--- config.mk ---
export PLATFORM = asap7
export DESIGN_NAME = config_chain_loader
export DESIGN_NICKNAME = d
export VERILOG_FILES = /design/src/rtl/config_loader_pkg.sv /design/src/rtl/config_word_serializer.sv /design/src/rtl/config_chain_loader.sv
export SDC_FILE = /design/constraint.sdc
export NUM_CORES = 1
export LEC_CHECK = 0
export BUFFER_PORTS_ARGS = -buffer_cell BUFx4_ASAP7_75t_R
export CORE_UTILIZATION = 49
export CORNER = TC
export DETAILED_ROUTE_END_ITERATION = 10
export HOLD_SLACK_MARGIN = 8.0
export PLACE_DENSITY = 0.77
export SETUP_SLACK_MARGIN = 15.0
export SLEW_MARGIN = 20
export SYNTH_ARGS = -nofsm -noshare
export SYNTH_HDL_FRONTEND = slang
export SYNTH_SLANG_ARGS = --single-unit
--- constraint.sdc ---
# times in ps, capacitances in fF
create_clock -name clock -period 323 [get_ports clock]
set_input_delay 80.75 -clock clock [delete_from_list [all_inputs] [get_ports clock]]
set_output_delay 80.75 -clock clock [all_outputs]
set_load 5 [all_outputs]
--- src/rtl/config_loader_pkg.sv ---
// Shared types and constants for the configuration chain loader.
package config_loader_pkg;

  typedef enum logic [1:0] {
    IDLE  = 2'd0,
    CLEAR = 2'd1,
    LOAD  = 2'd2
  } loader_state_t;

  localparam int DEF_CHAIN_LENGTH = 100;
  localparam int DEF_WORD_WIDTH   = 8;
  localparam int DEF_CLEAR_CYCLES = 2;

  typedef struct packed {
    logic [31:0] words;
    logic [31:0] last_bits;
  } chain_geom_t;

  // Words needed for the chain and bits taken from the final word (a full word when it divides evenly).
  function automatic chain_geom_t chain_geom(input int chain_length, input int word_width);
    chain_geom_t g;
    g.words     = 32'((chain_length + word_width - 1) / word_width);
    g.last_bits = ((chain_length % word_width) == 0) ? 32'(word_width)
                                                     : 32'(chain_length % word_width);
    return g;
  endfunction

endpackage

--- src/rtl/config_word_serializer.sv ---
// Holding register that takes bitstream words over valid/ready and emits them MSB first,
// one registered bit per cycle; the final word is truncated to LAST_BITS.
module config_word_serializer #(
  parameter int WORD_WIDTH = 8,
  parameter int NUM_WORDS  = 13,
  parameter int LAST_BITS  = 4
) (
  input  logic                  clock,
  input  logic                  reset,
  input  logic                  active,
  input  logic [WORD_WIDTH-1:0] word_data,
  input  logic                  word_valid,
  output logic                  word_ready,
  output logic                  bit_out,
  output logic                  bit_valid
);

  localparam int CW = $clog2(WORD_WIDTH + 1);
  localparam int NW = $clog2(NUM_WORDS + 1);
  localparam logic [CW-1:0] FULL_N   = CW'(WORD_WIDTH);
  localparam logic [CW-1:0] LAST_N   = CW'(LAST_BITS);
  localparam logic [NW-1:0] WORDS_N  = NW'(NUM_WORDS);
  localparam logic [NW-1:0] LAST_IDX = NW'(NUM_WORDS - 1);

  logic [WORD_WIDTH-1:0] hold_q, hold_d;
  logic [CW-1:0]         left_q, left_d;
  logic [NW-1:0]         accepted_q, accepted_d;
  logic                  ready_q, ready_d;
  logic                  bit_q, bit_d;
  logic                  bit_valid_q, bit_valid_d;
  logic                  take;

  always_comb begin
    take       = word_valid && ready_q;
    hold_d     = hold_q;
    left_d     = left_q;
    accepted_d = accepted_q;
    if (!active) begin
      hold_d     = '0;
      left_d     = '0;
      accepted_d = '0;
    end else if (take) begin
      hold_d     = word_data;
      left_d     = (accepted_q == LAST_IDX) ? LAST_N : FULL_N;
      accepted_d = accepted_q + NW'(1);
    end else if (left_q != '0) begin
      hold_d = hold_q << 1;
      left_d = left_q - CW'(1);
    end
    // Ready while the next cycle shifts the last bit (or nothing), so words stream without a bubble.
    ready_d     = active && (left_d <= CW'(1)) && (accepted_d != WORDS_N);
    bit_valid_d = (left_d != '0);
    bit_d       = bit_valid_d && hold_d[WORD_WIDTH-1];
  end

  always_ff @(posedge clock) begin
    if (reset) begin
      hold_q      <= '0;
      left_q      <= '0;
      accepted_q  <= '0;
      ready_q     <= 1'b0;
      bit_q       <= 1'b0;
      bit_valid_q <= 1'b0;
    end else begin
      hold_q      <= hold_d;
      left_q      <= left_d;
      accepted_q  <= accepted_d;
      ready_q     <= ready_d;
      bit_q       <= bit_d;
      bit_valid_q <= bit_valid_d;
    end
  end

  assign word_ready = ready_q;
  assign bit_out    = bit_q;
  assign bit_valid  = bit_valid_q;

endmodule

--- src/rtl/config_chain_loader.sv ---
// Clears the tile configuration chain, then shifts exactly CHAIN_LENGTH bitstream bits into it
// while checking the chain return for continuity.
//   state | meaning
//   IDLE  | waiting for start; done/error hold the last load's result
//   CLEAR | config_nreset low for CLEAR_CYCLES cycles
//   LOAD  | words accepted and shifted until CHAIN_LENGTH bits are in
module config_chain_loader
  import config_loader_pkg::*;
#(
  parameter int CHAIN_LENGTH = DEF_CHAIN_LENGTH,
  parameter int WORD_WIDTH   = DEF_WORD_WIDTH,
  parameter int CLEAR_CYCLES = DEF_CLEAR_CYCLES
) (
  input  logic                  clock,
  input  logic                  reset,
  input  logic                  start,
  input  logic [WORD_WIDTH-1:0] word_data,
  input  logic                  word_valid,
  output logic                  word_ready,
  output logic                  config_out,
  output logic                  config_enable,
  output logic                  config_nreset,
  input  logic                  chain_return,
  output logic                  busy,
  output logic                  done,
  output logic                  error
);

  localparam chain_geom_t GEOM = chain_geom(CHAIN_LENGTH, WORD_WIDTH);
  localparam int BW = $clog2(CHAIN_LENGTH + 1);
  localparam int KW = $clog2(CLEAR_CYCLES) + 1;
  localparam logic [BW-1:0] LAST_BIT   = BW'(CHAIN_LENGTH);
  localparam logic [KW-1:0] CLEAR_LOAD = KW'(CLEAR_CYCLES - 1);

  loader_state_t state_q, state_d;
  logic [BW-1:0] bit_cnt_q, bit_cnt_d;
  logic [KW-1:0] clr_cnt_q, clr_cnt_d;
  logic          nreset_q, nreset_d;
  logic          busy_q, busy_d;
  logic          done_q, done_d;
  logic          error_q, error_d;
  logic          shift_en;
  logic          shift_bit;

  config_word_serializer #(
    .WORD_WIDTH (WORD_WIDTH),
    .NUM_WORDS  (int'(GEOM.words)),
    .LAST_BITS  (int'(GEOM.last_bits))
  ) u_serializer (
    .clock      (clock),
    .reset      (reset),
    .active     (state_d == LOAD),
    .word_data  (word_data),
    .word_valid (word_valid),
    .word_ready (word_ready),
    .bit_out    (shift_bit),
    .bit_valid  (shift_en)
  );

  always_comb begin
    state_d   = state_q;
    bit_cnt_d = bit_cnt_q;
    clr_cnt_d = clr_cnt_q;
    done_d    = done_q;
    error_d   = error_q;
    case (state_q)
      IDLE: begin
        if (start) begin
          state_d   = CLEAR;
          clr_cnt_d = CLEAR_LOAD;
          done_d    = 1'b0;
          error_d   = 1'b0;
        end
      end
      CLEAR: begin
        if (clr_cnt_q == '0) begin
          state_d   = LOAD;
          bit_cnt_d = '0;
        end else begin
          clr_cnt_d = clr_cnt_q - KW'(1);
        end
      end
      LOAD: begin
        if (shift_en && (bit_cnt_q != LAST_BIT)) bit_cnt_d = bit_cnt_q + BW'(1);
        // The chain was just cleared, so any 1 coming back during a shift is a break.
        if (shift_en && chain_return) error_d = 1'b1;
        if (bit_cnt_d == LAST_BIT) begin
          state_d = IDLE;
          done_d  = 1'b1;
        end
      end
      default: state_d = IDLE;
    endcase
    busy_d   = (state_d != IDLE);
    nreset_d = (state_d != CLEAR);
  end

  always_ff @(posedge clock) begin
    if (reset) begin
      state_q   <= IDLE;
      bit_cnt_q <= '0;
      clr_cnt_q <= '0;
      nreset_q  <= 1'b0;
      busy_q    <= 1'b0;
      done_q    <= 1'b0;
      error_q   <= 1'b0;
    end else begin
      state_q   <= state_d;
      bit_cnt_q <= bit_cnt_d;
      clr_cnt_q <= clr_cnt_d;
      nreset_q  <= nreset_d;
      busy_q    <= busy_d;
      done_q    <= done_d;
      error_q   <= error_d;
    end
  end

  assign config_out    = shift_bit;
  assign config_enable = shift_en;
  assign config_nreset = nreset_q;
  assign busy          = busy_q;
  assign done          = done_q;
  assign error         = error_q;

endmodule

--- asap7_excerpts/config.mk ---
# From asap7/config.mk (excerpt)
# The design's config.mk overrides what is set with ?=.
export DONT_USE_CELLS          = *x1p*_ASAP7* *xp*_ASAP7*
export DONT_USE_CELLS          += SDF* ICG*
export MIN_ROUTING_LAYER       ?= M2
export MIN_CLK_ROUTING_LAYER   ?= M4
export MAX_ROUTING_LAYER       ?= M7
--- asap7_excerpts/tech.lef ---
# From asap7/lef/asap7_tech_1x_201209.lef (excerpt)
LAYER M1
  TYPE ROUTING ;
  DIRECTION VERTICAL ;
  PITCH 0.036 ;
  WIDTH 0.018 ;
END M1
LAYER M2
  TYPE ROUTING ;
  DIRECTION HORIZONTAL ;
  WIDTH 0.018 ;
  PITCH 0.045 0.036 ;
END M2
LAYER M3
  TYPE ROUTING ;
  DIRECTION VERTICAL ;
  PITCH 0.036 ;
  WIDTH 0.018 ;
END M3
LAYER M4
  TYPE ROUTING ;
  DIRECTION HORIZONTAL ;
  PITCH 0.048 ;
  WIDTH 0.024 ;
END M4
LAYER M5
  TYPE ROUTING ;
  DIRECTION VERTICAL ;
  PITCH 0.048 ;
  WIDTH 0.024 ;
END M5
LAYER M6
  TYPE ROUTING ;
  DIRECTION HORIZONTAL ;
  PITCH 0.064 ;
  WIDTH 0.032 ;
END M6
LAYER M7
  TYPE ROUTING ;
  DIRECTION VERTICAL ;
  PITCH 0.064 ;
  WIDTH 0.032 ;
  TYPE ROUTING ;
  DIRECTION VERTICAL ;
END M7
# From asap7/lef/asap7sc7p5t_28_R_1x_220121a.lef (excerpt)
SITE asap7sc7p5t
  CLASS CORE ;
  SIZE 0.054 BY 0.270 ;
END asap7sc7p5t
--- asap7_excerpts/setRC.tcl ---
# From asap7/setRC.tcl (excerpt)
# Resistance in kohm and capacitance in fF, per um of wire. Final timing uses extracted values instead.
set_layer_rc -layer M2 -resistance 4.62311E-02 -capacitance 1.84542E-01
set_layer_rc -layer M3 -resistance 3.63251E-02 -capacitance 1.53955E-01
set_layer_rc -layer M4 -resistance 2.03083E-02 -capacitance 1.89434E-01
set_layer_rc -layer M5 -resistance 1.93005E-02 -capacitance 1.71593E-01
set_layer_rc -layer M6 -resistance 1.18619E-02 -capacitance 1.76146E-01
set_layer_rc -layer M7 -resistance 1.25311E-02 -capacitance 1.47030E-01
set_wire_rc -signal -resistance 3.23151E-02 -capacitance 1.73323E-01
set_wire_rc -clock -resistance 5.13971E-02 -capacitance 1.44549E-01
--- asap7_excerpts/cells.lib ---
/* An excerpt, not the whole library; the values are those that the flow read. It holds, for a
   selection of cell families, the type with the most total area after synthesis of run 1. Some
   cells of the worst setup path after layout of run 1 are included. Some of that path's arcs have
   their delay table, in full. Of an arc's conditions, only those that set its delay on the path are
   kept. All files have the units and conditions of the first. Everything else is left out. */
/* asap7/lib/NLDM/asap7sc7p5t_OA_RVT_TT_nldm_211120.lib.gz */
library (asap7sc7p5t_OA_RVT_TT_nldm_211120) {
  delay_model : table_lookup;
  capacitive_load_unit (1,ff);
  leakage_power_unit : "1pW";
  time_unit : "1ps";
  voltage_unit : "1V";
  nom_temperature : 25;
  nom_voltage : 0.7;
  operating_conditions (PVT_0P7V_25C) {
    process : 1;
    temperature : 25;
    voltage : 0.7;
  }
  lu_table_template (delay_template_7x7_x1) {
    variable_1 : input_net_transition;
    variable_2 : total_output_net_capacitance;
  }
  cell (OA211x2_ASAP7_75t_R) {
    area : 0.11664;
    leakage_power () {
      value : 158.446;
    }
    pin (Y) {
      direction : output;
      function : "(A1 * B * C) + (A2 * B * C)";
    }
    pin (A1) {
      direction : input;
      capacitance : 0.488092;
      rise_capacitance : 0.483123;
      fall_capacitance : 0.488092;
    }
    pin (A2) {
      direction : input;
      capacitance : 0.516908;
      rise_capacitance : 0.516651;
      fall_capacitance : 0.516908;
    }
    pin (B) {
      direction : input;
      capacitance : 0.393812;
      rise_capacitance : 0.393812;
      fall_capacitance : 0.387549;
    }
    pin (C) {
      direction : input;
      capacitance : 0.404454;
      rise_capacitance : 0.404454;
      fall_capacitance : 0.395856;
    }
  }
  cell (OA31x2_ASAP7_75t_R) {
    area : 0.2187;
    pin (Y) {
      direction : output;
      function : "(A1 * B1) + (A2 * B1) + (A3 * B1)";
      timing () {
        related_pin : "B1";
        timing_sense : positive_unate;
        timing_type : combinational;
        when : "(A1 * !A2 * !A3)";
        cell_fall (delay_template_7x7_x1) {
          index_1 ("5, 10, 20, 40, 80, 160, 320");
          index_2 ("1.44, 2.88, 5.76, 11.52, 23.04, 46.08, 92.16");
          values ( \
            "26.5184, 30.6607, 37.0893, 47.7973, 67.172, 104.78, 179.658", \
            "28.1482, 32.2877, 38.7167, 49.4156, 68.7913, 106.415, 181.293", \
            "31.9345, 36.0596, 42.4927, 53.1991, 72.5896, 110.209, 185.09", \
            "39.3241, 43.4521, 49.8757, 60.4876, 79.8991, 117.528, 192.416", \
            "51.4608, 55.9116, 62.5853, 73.5494, 93.0383, 130.671, 205.549", \
            "68.6239, 73.6276, 81.0637, 92.6481, 112.58, 150.278, 225.16", \
            "92.5154, 98.2587, 106.697, 119.25, 140.024, 177.925, 252.845" \
          );
        }
      }
    }
    pin (A1) {
      direction : input;
      capacitance : 0.881756;
      rise_capacitance : 0.865563;
      fall_capacitance : 0.881756;
    }
    pin (A2) {
      direction : input;
      capacitance : 0.886317;
      rise_capacitance : 0.871746;
      fall_capacitance : 0.886317;
    }
    pin (A3) {
      direction : input;
      capacitance : 1.06364;
      rise_capacitance : 1.06364;
      fall_capacitance : 1.06217;
    }
    pin (B1) {
      direction : input;
      capacitance : 0.5018;
      rise_capacitance : 0.5018;
      fall_capacitance : 0.494049;
    }
  }
}
/* asap7/lib/NLDM/asap7sc7p5t_SEQ_RVT_TT_nldm_220123.lib */
library (asap7sc7p5t_SEQ_RVT_TT_nldm_220123) {
  cell (DFFHQNx1_ASAP7_75t_R) {
    area : 0.2916;
    leakage_power () {
      value : 229.737;
    }
    pin (QN) {
      direction : output;
      function : "IQN";
    }
    pin (CLK) {
      direction : input;
      capacitance : 0.474736;
      rise_capacitance : 0.474467;
      fall_capacitance : 0.474736;
    }
    pin (D) {
      direction : input;
      capacitance : 0.558822;
      rise_capacitance : 0.558822;
      fall_capacitance : 0.555706;
    }
    ff (IQN,IQNN) {
      clocked_on : "CLK";
      next_state : "!D";
    }
  }
}
/* asap7/lib/NLDM/asap7sc7p5t_SIMPLE_RVT_TT_nldm_211120.lib.gz */
library (asap7sc7p5t_SIMPLE_RVT_TT_nldm_211120) {
  lu_table_template (delay_template_7x7_x1) {
    variable_1 : input_net_transition;
    variable_2 : total_output_net_capacitance;
  }
  cell (AND3x1_ASAP7_75t_R) {
    area : 0.08748;
    leakage_power () {
      value : 100.76;
    }
    pin (Y) {
      direction : output;
      function : "(A * B * C)";
    }
    pin (A) {
      direction : input;
      capacitance : 0.589755;
      rise_capacitance : 0.589102;
      fall_capacitance : 0.589755;
    }
    pin (B) {
      direction : input;
      capacitance : 0.553015;
      rise_capacitance : 0.553015;
      fall_capacitance : 0.541101;
    }
    pin (C) {
      direction : input;
      capacitance : 0.55229;
      rise_capacitance : 0.55229;
      fall_capacitance : 0.539277;
    }
  }
  cell (AND5x2_ASAP7_75t_R) {
    area : 0.2916;
    pin (Y) {
      direction : output;
      function : "(A * B * C * D * E)";
      timing () {
        related_pin : "B";
        timing_sense : positive_unate;
        timing_type : combinational;
        cell_fall (delay_template_7x7_x1) {
          index_1 ("5, 10, 20, 40, 80, 160, 320");
          index_2 ("5.76, 11.52, 23.04, 46.08, 92.16, 184.32, 368.64");
          values ( \
            "30.6615, 40.4233, 59.313, 96.8562, 171.79, 321.476, 620.847", \
            "32.367, 42.1364, 61.03, 98.5773, 173.503, 323.204, 622.561", \
            "36.0933, 45.8721, 64.7731, 102.302, 177.243, 326.946, 626.29", \
            "43.0602, 52.8563, 71.727, 109.268, 184.206, 333.898, 633.257", \
            "53.9343, 63.8692, 82.8784, 120.423, 195.331, 345.112, 644.413", \
            "69.1802, 79.3287, 98.4246, 136.117, 211.018, 360.726, 660.076", \
            "90.2878, 100.947, 120.206, 157.824, 232.926, 382.586, 682.004" \
          );
        }
      }
    }
    pin (A) {
      direction : input;
      capacitance : 0.997415;
      rise_capacitance : 0.99156;
      fall_capacitance : 0.997415;
    }
    pin (B) {
      direction : input;
      capacitance : 0.948971;
      rise_capacitance : 0.948971;
      fall_capacitance : 0.914831;
    }
    pin (C) {
      direction : input;
      capacitance : 0.977818;
      rise_capacitance : 0.977818;
      fall_capacitance : 0.94302;
    }
    pin (D) {
      direction : input;
      capacitance : 0.947618;
      rise_capacitance : 0.947618;
      fall_capacitance : 0.90668;
    }
    pin (E) {
      direction : input;
      capacitance : 0.934934;
      rise_capacitance : 0.934934;
      fall_capacitance : 0.895598;
    }
  }
  cell (OR4x1_ASAP7_75t_R) {
    area : 0.10206;
    pin (Y) {
      direction : output;
      function : "(A) + (B) + (C) + (D)";
      timing () {
        related_pin : "D";
        timing_sense : positive_unate;
        timing_type : combinational;
        cell_fall (delay_template_7x7_x1) {
          index_1 ("5, 10, 20, 40, 80, 160, 320");
          index_2 ("0.72, 1.44, 2.88, 5.76, 11.52, 23.04, 46.08");
          values ( \
            "36.674, 40.7448, 47.3437, 58.3922, 78.1093, 115.792, 190.54", \
            "37.6846, 41.7428, 48.3407, 59.393, 79.099, 116.809, 191.546", \
            "39.549, 43.6281, 50.2253, 61.2706, 80.98, 118.685, 193.412", \
            "42.9612, 47.0284, 53.5922, 64.6341, 84.3385, 122.039, 196.768", \
            "47.8582, 52.0525, 58.8766, 70.0989, 89.9795, 127.712, 202.461", \
            "54.7942, 59.236, 66.3184, 77.8726, 98.0583, 136.125, 210.858", \
            "65.7483, 70.5089, 78.165, 90.1969, 110.737, 148.931, 224.166" \
          );
        }
      }
    }
    pin (A) {
      direction : input;
      capacitance : 0.596175;
      rise_capacitance : 0.596175;
      fall_capacitance : 0.592498;
    }
    pin (B) {
      direction : input;
      capacitance : 0.551855;
      rise_capacitance : 0.541074;
      fall_capacitance : 0.551855;
    }
    pin (C) {
      direction : input;
      capacitance : 0.547777;
      rise_capacitance : 0.537029;
      fall_capacitance : 0.547777;
    }
    pin (D) {
      direction : input;
      capacitance : 0.567232;
      rise_capacitance : 0.554792;
      fall_capacitance : 0.567232;
    }
  }
}
==> Word-level counts from Yosys, hierarchy flattened <==
Index checks and enable logic that the tools add are counted.
{ "totals": {"elab_cells": 78, "ram_bits": 0, "romBits": 0, "in_bits": 13, "latch_bits": 0, "n_memories": 0, "ff_bits": 34} }
{ "classes": {"eq_ne": 13, "muxes": 25, "reduce_logical": 20, "bitwise": 1, "n_div": 0, "multipliers": 0, "add_sub_neg": 4, "n_lt_le_gt_ge": 1, "shift": 0} }
{ "ops": {"columns": ["operator", "n"], "rows": [
  ["4-bit 2-to-1 mux", 6],
  ["8-bit 2-to-1 mux", 3],
  ["7-bit 2-to-1 mux", 3],
  ["7-bit case mux with 2 select lines", 1],
  ["2-bit 2-to-1 mux", 5],
  ["2-bit inequality test, second input constant", 5],
  ["2-bit nonzero test", 5],
  ["3-bit AND reduction", 3],
  ["4-bit nonzero test", 2],
  ["7-bit by 1-bit adder with 7-bit output, second input constant", 1],
  ["7-bit equality test, second input constant", 1],
  ["7-bit inequality test, second input constant", 1],
  ["1-bit logical AND", 6],
  ["2-bit case mux with 3 select lines", 1],
  ["4-bit by 1-bit adder with 4-bit output, second input constant", 1],
  ["2-bit equality test, second input constant", 2],
  ["4-bit equality test, second input constant", 1],
  ["4-bit by 1-bit less-or-equal comparator with 1-bit output, second input constant", 1],
  ["2-bit zero test", 2],
  ["4-bit inequality test, second input constant", 1],
  ["1-bit case mux with 2 select lines", 2],
  ["2-bit case mux with 2 select lines", 1],
  ["4-bit by 1-bit subtractor with 4-bit output, second input constant", 1],
  ["1-bit 2-to-1 mux", 3],
  ["6 further kinds", 6]
]} }

==> Logic depth before layout (Yosys ltp) <==
Gate-level depths: netlist of run 1.
{ "logic_depth": {"ltp_word": 12, "mapped_depth": 7} }

==> Cells and area by module <==
Synthesis of run 1 repeated with hierarchy kept, for this count alone.
{ "unflattened": {"cells_unflattened": 205, "area_unflattened_um2": 25.646} }
{ "modules_own_cells": {"columns": ["module", "n_inst", "area_each_um2", "cells_each"], "rows": [
  ["config_word_serializer", 1, 13.399, 105],
  ["config_chain_loader", 1, 12.247, 100]
]} }

==> Worst setup path after synthesis of run 1 <==
OpenSTA, ideal clock, no wires.
{ "synth_path": {"path_kind": "reg-to-reg", "startpoint": "reg state_q[1]", "endpoint": "reg u_serializer.left_q[0]", "required_time_ps": 302.5, "setup_time_ps": 20.5, "slack_ps": 53.6, "period_less_slack_ps": 269.4, "arrival_ps": 248.9, "path_stages_with_launch": 7, "cell_sequence": "DFFHQNx1 -> INVx1 -> AND2x2 -> OR2x2 -> AND2x2 -> BUFx3 -> AND5x2"} }
{ "synth_between": {"elab_chain_cells": 4, "word_cells_on_any_way": 9, "classes_between": "eq/ne (3); mux (5); reduce/logical (1)"} }
{ "synth_rtl": {"columns": ["item", "line_no", "text"], "rows": [
  ["start: declaration", "config_chain_loader.sv:35", "loader_state_t state_q, state_d;"],
  ["start signal: assignment", "config_chain_loader.sv:108", "state_q <= state_d;"],
  ["2-bit equality test, or another cell as far along", "config_chain_loader.sv:66", "case (state_q)"],
  ["2-bit case mux with 3 select lines (*)", "config_chain_loader.sv:66", null],
  ["2-bit equality test (*)", "config_chain_loader.sv:52", ".active (state_d == LOAD),"],
  ["4-bit 2-to-1 mux (*)", "config_word_serializer.sv:38", "if (!active) begin"],
  ["end signal: assignment", "config_word_serializer.sv:66", "left_q <= left_d;"],
  ["end: declaration", "config_word_serializer.sv:26", "logic [CW-1:0] left_q, left_d;"]
]} }
Every way passes the cells marked *; elsewhere a longest branch is shown, timed or not.
A chain may end at the register's enable or synchronous reset.

==> Worst setup path in the final report of run 1 <==
{ "layout_path": {"startpoint": "reg u_serializer.bit_valid_q (netlist: u_serializer.bit_valid)", "endpoint": "reg u_serializer.left_q[0]"} }
{ "layout_between": {"elab_chain_cells": 8} }
{ "layout_rtl": {"columns": ["item", "line_no", "text"], "rows": [
  ["start: declaration", "config_word_serializer.sv:30", "logic bit_valid_q, bit_valid_d;"],
  ["start signal: assignment", "config_word_serializer.sv:70", "bit_valid_q <= bit_valid_d;"],
  ["1-bit logical AND", "config_chain_loader.sv:84", "if (shift_en && (bit_cnt_q != LAST_BIT)) bit_cnt_d = bit_cnt_q + BW'(1);"],
  ["7-bit 2-to-1 mux", "config_chain_loader.sv:84", null],
  ["7-bit 2-to-1 mux", "config_chain_loader.sv:66", null],
  ["7-bit equality test", "config_chain_loader.sv:87", "if (bit_cnt_d == LAST_BIT) begin"],
  ["2-bit 2-to-1 mux", "config_chain_loader.sv:87", null],
  ["2-bit case mux with 3 select lines", "config_chain_loader.sv:66", null],
  ["2-bit equality test", "config_chain_loader.sv:52", null],
  ["4-bit 2-to-1 mux", "config_word_serializer.sv:38", null]
]} }
Every way passes these cells. The select of a mux whose other input is x is not followed.

==> Use of the excerpt's cells after synthesis of run 1 <==
{ "synth_cell_usage": {"columns": ["cell_type", "n", "total_area_um2"], "rows": [
  ["DFFHQNx1", 34, 9.914],
  ["AND3x1", 22, 1.925],
  ["OA211x2", 15, 1.750],
  ["OR4x1", 6, 0.612],
  ["AND5x2", 1, 0.292],
  ["OA31x2", 1, 0.219],
  ["types not in the excerpt (21)", 132, 11.256],
  ["total", 211, 25.967]
]} }

==> Slew, load and delay along the final worst setup path of run 1 <==
With extracted wires. A load is pins plus wire; the timer also models wire resistance, so a delay can differ from the table's value at that load.
{ "layout_launch": {"path_kind": "reg-to-reg", "launch_clock_arrival_ps": 49.7} }
{ "layout_path_arcs": {"columns": ["cell_type", "pins", "edges", "wire_delay_in_ps", "in_slew_ps", "fanout", "load_fF", "arc_delay_ps"], "rows": [
  ["DFFHQNx1", "CLK->QN", "rise->fall", 0.0, 29.6, 6, 3.79, 70.4],
  ["OR4x1", "D->Y", "fall->fall", 0.3, 42.1, 7, 5.91, 65.1],
  ["OA31x2", "B1->Y", "fall->fall", 0.5, 50.6, 1, 0.63, 40.2],
  ["OR3x1", "A->Y", "fall->fall", 0.0, 11.4, 1, 0.66, 26.9],
  ["AO21x2", "B->Y", "fall->fall", 0.1, 11.5, 20, 14.20, 49.8],
  ["AND5x2", "B->Y", "fall->fall", 1.5, 56.9, 1, 0.65, 38.9]
]} }
{ "layout_path_end": {"arrival_ps": 343.4, "required_time_ps": 372.6, "slack_ps": 29.2} }

==> out/metrics.csv, run 1 <==
stage,metric,value,unit
outcome,status,"finished, final reports clean",
power,Leak,29.3,nW
sta,final clock skew,5.04,ps
sta,final hold vios,0,
sta,measured slew at the worst slew-check pin,113,ps
synth,#FFs+latches synth,34,
layout,post-route insts no fill,285,
floorplanning,core area,50.8,um^2
worst_hold_path,Worst Hold Launch,reset,
setup_path,crit end category,flip-flop,
detailed_routing,DRC Markers,0,
placement,placed insts,278,
layout,# nets final,246,
synth,post-synth top area cell,DFFHQNx1,
floorplanning,# IOs,20,
floorplanning,num rows,26,
placement,"worst slack, placed",31.8,ps
layout,ratio of cells with drive above 1 in the final layout,33.5,%
detailed_routing,Vias,1844,
global_routing,gr usage total,6.41,%
clocking,Num CTS Buffers,5,
layout,Fill cells,281,
sta,Tcrit/Tclk final,91.0,%
setup_path,crit-path max FO,20,
clocking,number of gates resized after cts,0,
setup_path,Top Family by Delay on Critical Path,simple AND/OR/NAND/NOR gates,
detailed_routing,Detailed Route WL,424,um
worst_hold_path,Worst Hold Class,in -> reg,
clocking,clk root buf,BUFx2,
detailed_routing,WL per Instance,1.49,um
detailed_routing,Avg Vias per Cell,6.47,
sta,Final Hold Slack,47.9,ps
global_routing,vias in the first global route,1762,
clocking,clock sink count,34,
clocking,worst skew pair latency,51,ps
layout,area of the multi-input gates,13.5,um^2
synth,Avg Inst Size Synth,0.123,um^2
floorplanning,Die H,9.28,um
sta,RSZ-0062 raised after global routing,false,
synth,synthesized instance count,211,
setup_path,crit path cell chain,OR4x1 > OA31x2 > OR3x1 > AO21x2 > AND5x2,
global_routing,first-pass GRT wire length,731,um
sta,Final Max Slew Viols,0,
power,Cell Pwr Density,8670,nW/um^2
floorplanning,Die Wd,9.28,um
synth,"count leader, synth",DFFHQNx1,
run,MaxCap Viol Count,0,
synth,top-area cell type share of the netlist area,38.2,%
floorplanning,Starting Density,51.1,%
clocking,clock tree buffer depth,2,
sta,Worst Slack Setup Final,29.2,ps
power,Max rail drop VDD,1.90,mV
sta,slew margin rel.,64.8,%
clocking,Post-CTS Setup Bufs,0,
setup_path,Worst Path Arrival,343,ps
setup_path,startpoint types,flip-flop,
global_routing,largest net degree at the start of global routing,21,
synth,synth cell count leaders,"34 x DFFHQNx1, 30 x INVx1, 22 x AND3x1",
synth,Mapped Area,26.0,um^2
setup_path,max incr delay on CP,70,ps
setup_path,r2r startpoint,u_serializer.bit_valid$_SDFF_PP0_,
clocking,clk slew on worst S/H paths,32,ps
sta,Tmin final,294,ps
synth,"Top FF cell, synth",DFFHQNx1,
synth,synthesized net count,224,
setup_path,"Worst Path Class, Setup",reg -> reg,
placement,hpwl dp,311,um
synth,Synth cell types,27,
placement,Placer Congestion,0.506,
sta,final setup vio count,0,
floorplanning,Die ar.,86.1,um^2
synth,synth top area cells,"DFFHQNx1 38%, AND3x1 7.4%, OA211x2 6.7%",
layout,P&R area growth vs syn,14.6,%
sta,Max Fclk,3400,MHz
layout,sequential cell area,9.91,um^2
clocking,CTS Hold Bufs,0,
synth,fraction of registers with async set or reset after synthesis,0,%
sta,setup TNS,0,ps
layout,n_diodes,0,
clocking,CTS tree,done,
detailed_routing,Initial DRT Pass Iterations,2,
detailed_routing,Starting DRT DRC Count,39,
placement,quantity of I/O buffers inserted on ports,19,
setup_path,"slowest stage cell, crit path",DFFHQNx1,
setup_path,Critical Path Start,u_serializer.bit_valid$_SDFF_PP0_,
power,"Power, Total",258,uW
global_routing,global route overflow,0,
synth,register area share after synthesis,38.2,%
detailed_routing,Final ANT Viol Nets,0,
setup_path,Critical Path RT,373,ps
setup_path,worst path bufs/invs,0,
clocking,H-tree depth,2,
synth,Ys Warns,1,
-- final timing paths --
path,slack (ps),cells past startpoint,endpoint
setup reg to reg,29,5,u_serializer.left_q[0]$_SDFF_PP0_
hold reg to reg,71,2,u_serializer.accepted_q[2]$_SDFF_PP0_
setup / recovery,29,5,u_serializer.left_q[0]$_SDFF_PP0_
hold / removal,48,2,bit_cnt_q[6]$_SDFFE_PP0P_
-- power by group --
part           leakage, nW  switching [mW]  internal (mW)
combinational         20.8          0.0238         0.0206
clock                0.955          0.0402         0.0416
sequential            7.48         0.00261          0.129
total                 29.3          0.0665          0.191
-- cells in the final DEF, fill, tap and decap left out, drive strengths merged --
cell type  netlist  layout
OA21             3       3
AND2             6       6
OA31             1       1
AND5             1       1
OAI21            6       6
OR2              9       9
AO221            1       1
BUF             12      34
INV             31      31
XNOR2            3       3
OR3             11      11
NOR2             5       5
DFFHQN          34      34
AOI21            6       6
OR4              6       6
AND4             7       7
OA211           15      15
NAND2           11      11
AO21            20      20
AOI211           1       1
AND3            22      22
-- cells by family after synthesis --
logic type / after synthesis / synth area share (%)
AO/OA/AOI/OAI: 53 / 22.2
XOR/XNOR: 3 / 1.85
buffers and inverters: 43 / 9.66
flip-flops: 34 / 38.2
AND/OR/NAND/NOR: 78 / 28.1
-- area by class of cell --
type                       count  area share (%)
multi-input combinational    134            45.5
sequential                    34            33.3
timing repair buffer          27            8.87
tap                           52            5.10
inverter                      31            4.61
clock buffer                   7            2.60
-- flip-flops by register name (all words and copies together) (netlist names) --
name,cells
config_nreset,1
u_serializer.bit_out,1
u_serializer.bit_valid,1
state_q,2
busy,1
clr_cnt_q,2
error,1
u_serializer.left_q,4
u_serializer.accepted_q,4
u_serializer.word_ready,1
done,1
bit_cnt_q,7
u_serializer.hold_q,8
-- worst reg2reg max path, stage delays in order, from the launching register on --
cell      delay, ps
DFFHQNx1         70
OR4x1            65
OA31x2           41
OR3x1            27
AO21x2           50
AND5x2           40
-- layer usage --
metal	GRT usage (%)	up-vias	part of all wire [%]	routed length, um
M4	2.41	13	7.8	33
M3	12.9	83	48	205
M5	2.07	0	3.1	13
M7	0	-	0	0
M2	13.8	982	40	171
M6	0	0	0	0
M1	-	766	-	-
-- through the flow --
step / instance area (um^2) / util, %
2_1_floorplan: 26.0 / -
3_3_place_gp: 29.0 / 57.1
3_5_place_dp: 29.0 / 57.1
4_1_cts: 29.8 / 58.6
5_1_grt: 29.8 / 58.6
6_report: 29.8 / 58.6
Note: power is estimated with default switching activity, not from simulation.
==> inputs of run 2 (changes only) <==
--- a/config.mk
+++ b/config.mk
@@ -5,12 +5,12 @@
 export SDC_FILE = /design/constraint.sdc
 export NUM_CORES = 1
 export LEC_CHECK = 0
-export BUFFER_PORTS_ARGS = -buffer_cell BUFx4_ASAP7_75t_R
 export CORE_UTILIZATION = 49
 export CORNER = TC
 export DETAILED_ROUTE_END_ITERATION = 10
+export DONT_BUFFER_PORTS = 1
 export HOLD_SLACK_MARGIN = 8.0
-export PLACE_DENSITY = 0.77
+export PLACE_DENSITY = 0.73
 export SETUP_SLACK_MARGIN = 15.0
 export SLEW_MARGIN = 20
 export SYNTH_ARGS = -nofsm -noshare
==> out/metrics.csv, run 2 (synthesis gave the netlist of run 1 again) <==
stage,metric,value,unit,change
outcome,status,"finished, final reports clean",,
sta,setup TNS,0,ps,unchanged
layout,register with the most flip-flops,u_serializer.hold_q,,
floorplanning,core area,50.8,um^2,unchanged
power,Combinational Power Share,14.9,%,-2.3 points
sta,final hold vios,0,,unchanged
layout,post-route insts no fill,266,,-6.7%
clocking,number of gates resized after cts,0,,unchanged
power,"Power, Total",247,uW,-4.0%
placement,quantity of I/O buffers inserted on ports,0,,-19
power,Max rail drop VDD,2.08,mV,+10%
clocking,worst skew pair latency,52,ps,about the same
global_routing,largest net degree at the start of global routing,21,,unchanged
placement,placed insts,258,,-7.2%
layout,ratio of cells with drive above 1 in the final layout,27.6,%,-5.9 points
global_routing,global route overflow,0,,unchanged
clocking,Post-CTS Setup Bufs,0,,unchanged
layout,Fill cells,290,,+3.2%
clocking,clk root buf,BUFx2,,
sta,Tmin final,295,ps,+0.881 ps
sta,final setup vio count,0,,unchanged
global_routing,vias in the first global route,1610,,-8.6%
detailed_routing,Initial DRT Pass Iterations,3,,+1
setup_path,Critical Path Start,u_serializer.bit_valid$_SDFF_PP0_,,
power,Seq pwr share,53.2,%,+2.1 points
setup_path,crit end category,flip-flop,,
setup_path,Reg-to-Reg End,u_serializer.left_q[0]$_SDFF_PP0_,,
floorplanning,Die ar.,86.1,um^2,unchanged
setup_path,Critical Path RT,374,ps,about the same
detailed_routing,DRC Markers,0,,unchanged
sta,final clock skew,5.28,ps,+0.243 ps
detailed_routing,Detailed Route WL,421,um,-0.71%
clocking,Num CTS Buffers,5,,unchanged
detailed_routing,Vias,1753,,-4.9%
detailed_routing,Starting DRT DRC Count,19,,-51%
placement,hpwl dp,310,um,-0.16%
clocking,clk slew on worst S/H paths,33,ps,about the same
run,MaxCap Viol Count,0,,unchanged
sta,Final Max Slew Viols,0,,unchanged
worst_hold_path,Worst Hold Class,in -> reg,,
clocking,clock sink count,34,,unchanged
floorplanning,Starting Density,51.1,%,unchanged
floorplanning,num rows,26,,unchanged
sta,RSZ-0062 raised after global routing,false,,
detailed_routing,WL per Instance,1.58,um,+6.4%
setup_path,Worst Path Arrival,346,ps,+2 ps
floorplanning,# IOs,20,,unchanged
detailed_routing,Final ANT Viol Nets,0,,unchanged
layout,top flop regs,"u_serializer.hold_q: 8 flops, bit_cnt_q: 7 flops",,
layout,most frequent cells in the layout,"34 x DFFHQNx1, 30 x INVx1, 22 x AND3x1",,
setup_path,"Worst Path Class, Setup",reg -> reg,,
detailed_routing,wire length on M4,25,um,-24%
clocking,CTS tree,done,,
clocking,CTS Hold Bufs,0,,unchanged
layout,"commonest non-fill, non-tap cell in the layout",DFFHQNx1,,
detailed_routing,M3 Wirelength,194,um,-5.4%
global_routing,first-pass GRT wire length,690,um,-5.6%
layout,P&R area growth vs syn,6.74,%,
placement,Placer Congestion,0.513,,+1.4%
power,Cell Pwr Density,8930,nW/um^2,+3.0%
detailed_routing,M2 Wirelength,182,um,+6.4%
power,sw frac,26.8,%,+0.96 points
floorplanning,Die H,9.28,um,unchanged
sta,slew margin rel.,62.6,%,-2.3 points
layout,number of flip-flops in the largest register,8,,unchanged
sta,Final Hold Slack,13.5,ps,-34.3 ps
setup_path,crit path capture,u_serializer.left_q[0]$_SDFF_PP0_,,
global_routing,gr usage total,6.20,%,-0.21 points
sta,measured slew at the worst slew-check pin,120,ps,+7.28 ps
setup_path,Reg2Reg Setup Slack,28,ps,about the same
clocking,clock tree buffer depth,2,,unchanged
layout,# nets final,226,,-8.1%
layout,n_diodes,0,,unchanged
detailed_routing,Avg Vias per Cell,6.59,,+1.9%
setup_path,startpoint types,flip-flop,,
power,Leak,26.2,nW,-10%
power,Internal,181,uW,-5.3%
clocking,H-tree depth,2,,unchanged
sta,Tcrit/Tclk final,91.2,%,+0.27 points
sta,Max Fclk,3390,MHz,-0.30%
floorplanning,Die Wd,9.28,um,unchanged
setup_path,crit-path max FO,20,,unchanged
setup_path,r2r worst-path depth,5,,unchanged
setup_path,r2r startpoint,u_serializer.bit_valid$_SDFF_PP0_,,
power,Clk pwr share,31.9,%,+0.2 points
power,P_sw,66.2,uW,-0.47%
## run 2: how the worst min path moves through the flow
| stage | endpoint | cells after the start | startpoint | slack [ps] |
|---|---|---|---|---|
| 2_1_floorplan | u_serializer.accepted_q[2]$_SDFF_PP0_ | 2 | u_serializer.accepted_q[2]$_SDFF_PP0_ | 69 |
| 3_3_place_gp | u_serializer.accepted_q[2]$_SDFF_PP0_ | 2 | u_serializer.accepted_q[2]$_SDFF_PP0_ | 71 |
| 3_5_place_dp | u_serializer.accepted_q[2]$_SDFF_PP0_ | 2 | u_serializer.accepted_q[2]$_SDFF_PP0_ | 73 |
| 4_1_cts | bit_cnt_q[6]$_SDFFE_PP0P_ | 1 | reset | 13 |
| 5_1_grt | bit_cnt_q[6]$_SDFFE_PP0P_ | 1 | reset | 8 |
| 6_report | bit_cnt_q[6]$_SDFFE_PP0P_ | 1 | reset | 14 |
## run 2: area by class of cell
class | instances | area (um^2) | share of cell area [%]
multi-input combinational | 134 | 13.5 | 48.9
sequential | 34 | 9.91 | 35.8
tap | 52 | 1.52 | 5.47
inverter | 31 | 1.37 | 4.94
clock buffer | 8 | 0.758 | 2.74
timing repair buffer | 7 | 0.612 | 2.21
## run 2: through the flow
| stage | setup slack [ps] | util (%) | instance area, um^2 |
|---|---|---|---|
| after global placement | 34.7 | 53.1 | 27.0 |
| after detailed placement | 31.8 | 53.1 | 27.0 |
| after CTS | 29.4 | 54.6 | 27.7 |
| after floorplan | 53.6 | - | 26.0 |
| final | 28.3 | 54.6 | 27.7 |
| after global routing | 21.5 | 54.6 | 27.7 |
## run 2: power by group through the flow
stage               clock, mW  combinational (mW)  sequential (mW)
floorplan                   0              0.0351            0.137
global placement            0              0.0368            0.137
detailed placement          0              0.0368            0.137
CTS                    0.0800              0.0369            0.132
global route           0.0841              0.0387            0.132
finish                 0.0789              0.0368            0.132
## run 2: layer usage
| layer | part of all wire [%] | GRT usage [%] | vias to the layer above |
|---|---|---|---|
| M1 | - | - | 727 |
| M2 | 43 | 13.8 | 943 |
| M3 | 46 | 11.5 | 64 |
| M4 | 5.9 | 2.50 | 19 |
| M5 | 4.3 | 2.66 | 0 |
| M6 | 0 | 0 | 0 |
| M7 | 0 | 0 | - |
## run 2: critical path: stages, from the launching register on
cell and delay, ps:
DFFHQNx1 70, OR4x1 66, OA31x2 41, OR3x1 27, AO21x2 49, AND5x2 39
==> inputs of run 3 (changes only) <==
--- a/config.mk
+++ b/config.mk
@@ -5,6 +5,7 @@
 export SDC_FILE = /design/constraint.sdc
 export NUM_CORES = 1
 export LEC_CHECK = 0
+export ABC_AREA = 1
 export CORE_UTILIZATION = 49
 export CORNER = TC
 export DETAILED_ROUTE_END_ITERATION = 10
==> out/metrics.csv, run 3 <==
stage,metric,value,unit,change
sta,Final Hold Slack,14.2,ps,+0.705 ps
detailed_routing,Final ANT Viol Nets,0,,unchanged
placement,hpwl dp,362,um,+17%
sta,Tcrit/Tclk final,102,%,+10 points
sta,Final Max Slew Viols,0,,unchanged
setup_path,r2r worst-path depth,11,,+6
setup_path,Worst Path Arrival,368,ps,+22 ps
floorplanning,Die ar.,92.5,um^2,+7.4%
clocking,CTS tree,done,,
synth,synth top area cells,"DFFHQNx1 35%, NOR2x1 7.4%, INVx1 6.6%",,
power,Leak,33.9,nW,+29%
layout,number of flip-flops in the largest register,8,,unchanged
clocking,clock sink count,34,,unchanged
layout,Fill cells,307,,+5.9%
layout,n_diodes,0,,unchanged
global_routing,gr usage total,6.89,%,+0.69 points
detailed_routing,Starting DRT DRC Count,19,,unchanged
layout,"commonest non-fill, non-tap cell in the layout",INVx1,,
power,Max rail drop VDD,2.04,mV,-1.9%
layout,register with the most flip-flops,u_serializer.hold_q,,
floorplanning,# IOs,20,,unchanged
synth,Mapped Area,28.4,um^2,+9.5%
sta,setup TNS,-40.0,ps,-40.0 ps
outcome,failing checks,setup timing,,
placement,quantity of I/O buffers inserted on ports,0,,unchanged
clocking,clk slew on worst S/H paths,33,ps,about the same
global_routing,largest net degree at the start of global routing,12,,-43%
synth,#FFs+latches synth,34,,unchanged
floorplanning,num rows,27,,+3.8%
worst_hold_path,Worst Hold Class,in -> reg,,
floorplanning,Starting Density,51.6,%,+0.47 points
synth,Ys Warns,1,,unchanged
synth,synthesized net count,240,,+7.1%
clocking,clk root buf,BUFx2,,
global_routing,first-pass GRT wire length,790,um,+14%
sta,slew margin rel.,76.1,%,+14 points
floorplanning,core area,55.1,um^2,+8.5%
setup_path,crit end category,flip-flop,,
synth,top-area cell type share of the netlist area,34.9,%,-3.3 points
outcome,status,finished with violations,,
layout,top flop regs,"u_serializer.hold_q: 8 flops, bit_cnt_q: 7 flops",,
floorplanning,Die Wd,9.62,um,+3.6%
sta,Tmin final,328,ps,+33.5 ps
sta,Worst Slack Setup Final,-5.15,ps,-33.5 ps
detailed_routing,WL per Instance,1.47,um,-7.4%
clocking,H-tree depth,2,,unchanged
power,Cell Pwr Density,7090,nW/um^2,-21%
detailed_routing,Initial DRT Pass Iterations,2,,-1
synth,Avg Inst Size Synth,0.125,um^2,+1.8%
setup_path,Critical Path RT,363,ps,-11 ps
detailed_routing,Vias,1876,,+7.0%
layout,# nets final,276,,+22%
clocking,worst skew pair latency,52,ps,about the same
detailed_routing,Detailed Route WL,466,um,+11%
sta,final hold vios,0,,unchanged
worst_hold_path,Worst Hold Path Cells,1,,unchanged
setup_path,r2r startpoint,bit_cnt_q[0]$_SDFFE_PP0P_,,
worst_hold_path,Worst Hold Launch,reset,,
setup_path,Reg2Reg Setup Slack,-5,ps,-33 ps
synth,synthesized instance count,227,,+7.6%
floorplanning,Die H,9.62,um,+3.6%
sta,final setup vio count,13,,+13
layout,P&R area growth vs syn,18.3,%,
sta,Max Fclk,3050,MHz,-10%
sta,measured slew at the worst slew-check pin,76.5,ps,-43.3 ps
detailed_routing,Avg Vias per Cell,5.90,,-10%
synth,synth cell count leaders,"43 x INVx1, 34 x DFFHQNx1, 24 x NOR2x1",,
placement,Placer Congestion,0.521,,+1.5%
setup_path,startpoint types,flip-flop,,
run,MaxCap Viol Count,0,,unchanged
setup_path,crit-path max FO,6,,-70%
global_routing,vias in the first global route,1882,,+17%
global_routing,global route overflow,0,,unchanged
clocking,clock tree buffer depth,2,,unchanged
synth,post-synth top area cell,DFFHQNx1,,
synth,"count leader, synth",INVx1,,
worst_hold_path,Hold Path Sink,bit_cnt_q[3]$_SDFFE_PP0P_,,
synth,register area share after synthesis,34.9,%,-3.3 points
detailed_routing,DRC Markers,0,,unchanged
sta,final clock skew,5.14,ps,-0.147 ps
setup_path,"Worst Path Class, Setup",reg -> reg,,
setup_path,Reg-to-Reg End,u_serializer.word_ready$_SDFF_PP0_,,
synth,fraction of registers with async set or reset after synthesis,0,%,unchanged
layout,most frequent cells in the layout,"41 x INVx1, 34 x DFFHQNx1, 29 x BUFx3",,
synth,Synth cell types,29,,+7.4%
sta,RSZ-0062 raised after global routing,true,,
clocking,Num CTS Buffers,5,,unchanged
layout,ratio of cells with drive above 1 in the final layout,37.1,%,+9.6 points
synth,"Top FF cell, synth",DFFHQNx1,,
run 3: cell types whose count changed in the layout (fill, tap and decap cells not counted), moves of 11 or more:
cell     previous run  this run
NOR2x2              0        16
INVx1              30        41
OA211x2            15         1
AO21x1             19         6
NOR2x1              5        18
AND3x1             22         7
BUFx3               7        29
AND2x2              6        18
run 3: worst max-delay path, cell delays in order, from the launching register on:
cell and delay [ps]:
DFFHQNx1 72, BUFx3 31, NAND2x1 14, NOR2x1 15
AOI21x1 26, XOR2x2 37, OAI21x1 10, NOR2x1 15
AOI21x1 15, OAI21x1 29, BUFx6f 37, NOR3x1 15
run 3: final cells by class:
class / count / area [um^2] / area share [%]
Clock buffer: 8 / 0.714 / 2.12
Inverter: 45 / 2.06 / 6.11
Multi-Input combinational cell: 144 / 16.2 / 48.3
Sequential cell: 34 / 9.91 / 29.5
Tap cell: 54 / 1.57 / 4.68
Timing Repair Buffer: 33 / 3.12 / 9.28
run 3: per-stage QoR:
step                      instances  total power, mW  area, um^2  util [%]  worst slack, ps
after floorplan                 227            0.164        28.5         -             3.97
after global placement          300            0.167        31.6      57.3            -5.01
after detailed placement        300            0.167        31.6      57.3            -4.99
after CTS                       315            0.238        33.1      60.1            -6.24
after global routing            318            0.245        33.6      61.0            -15.0
final                           318            0.238        33.6      61.0            -5.15
run 3: cell families (layout without fill, tap and decap cells):
family,Yosys count,in the layout,synth area share [%]
xor gates and xnor gates,7,7,3.95
buffers and inverters,49,86,9.23
DFF,34,34,34.9
AOI/OAI and AO/OA,46,46,19.0
and+or+nand+nor,91,91,32.9
run 3: metal layers:
metal / track usage, % / share of wire (%) / wire length, um
M2: 14.3 / 39 / 182
M6: 0 / 0 / 0
M4: 2.19 / 5.4 / 25
M7: 0 / 0 / 0
M3: 14.5 / 51 / 239
M5: 2.33 / 4.1 / 19
run 3: worst max path at each step:
| stage | slack, ps | from | end |
|---|---|---|---|
| after CTS | -6 | bit_cnt_q[0]$_SDFFE_PP0P_ | u_serializer.word_ready$_SDFF_PP0_ |
| after floorplan | 4 | bit_cnt_q[0]$_SDFFE_PP0P_ | u_serializer.bit_valid$_SDFF_PP0_ |
| after global routing | -15 | bit_cnt_q[3]$_SDFFE_PP0P_ | u_serializer.bit_out$_SDFF_PP0_ |
| after global placement | -5 | bit_cnt_q[1]$_SDFFE_PP0P_ | u_serializer.hold_q[5]$_SDFFE_PP0P_ |
| final | -5 | bit_cnt_q[0]$_SDFFE_PP0P_ | u_serializer.word_ready$_SDFF_PP0_ |
| after detailed placement | -5 | bit_cnt_q[1]$_SDFFE_PP0P_ | u_serializer.hold_q[4]$_SDFFE_PP0P_ |
run 3: where the power goes:
part / internal (mW) / switching [mW] / total [mW]
combinational: 0.0115 / 0.0230 / 0.0345
sequential: 0.128 / 0.00199 / 0.130
clock: 0.0326 / 0.0416 / 0.0741
run 3: repair_timing:
| action | CTS | global route |
|---|---|---|
| hold endpoints to repair | 0 | 0 |
| pin swaps | 7 | 6 |
| endpoints found under the setup margin | 19 | 19 |
| setup buffers | 6 | 3 |
| gates resized for setup | 5 | 4 |
| gates cloned | 1 | 0 |
| hold buffers | 0 | 0 |
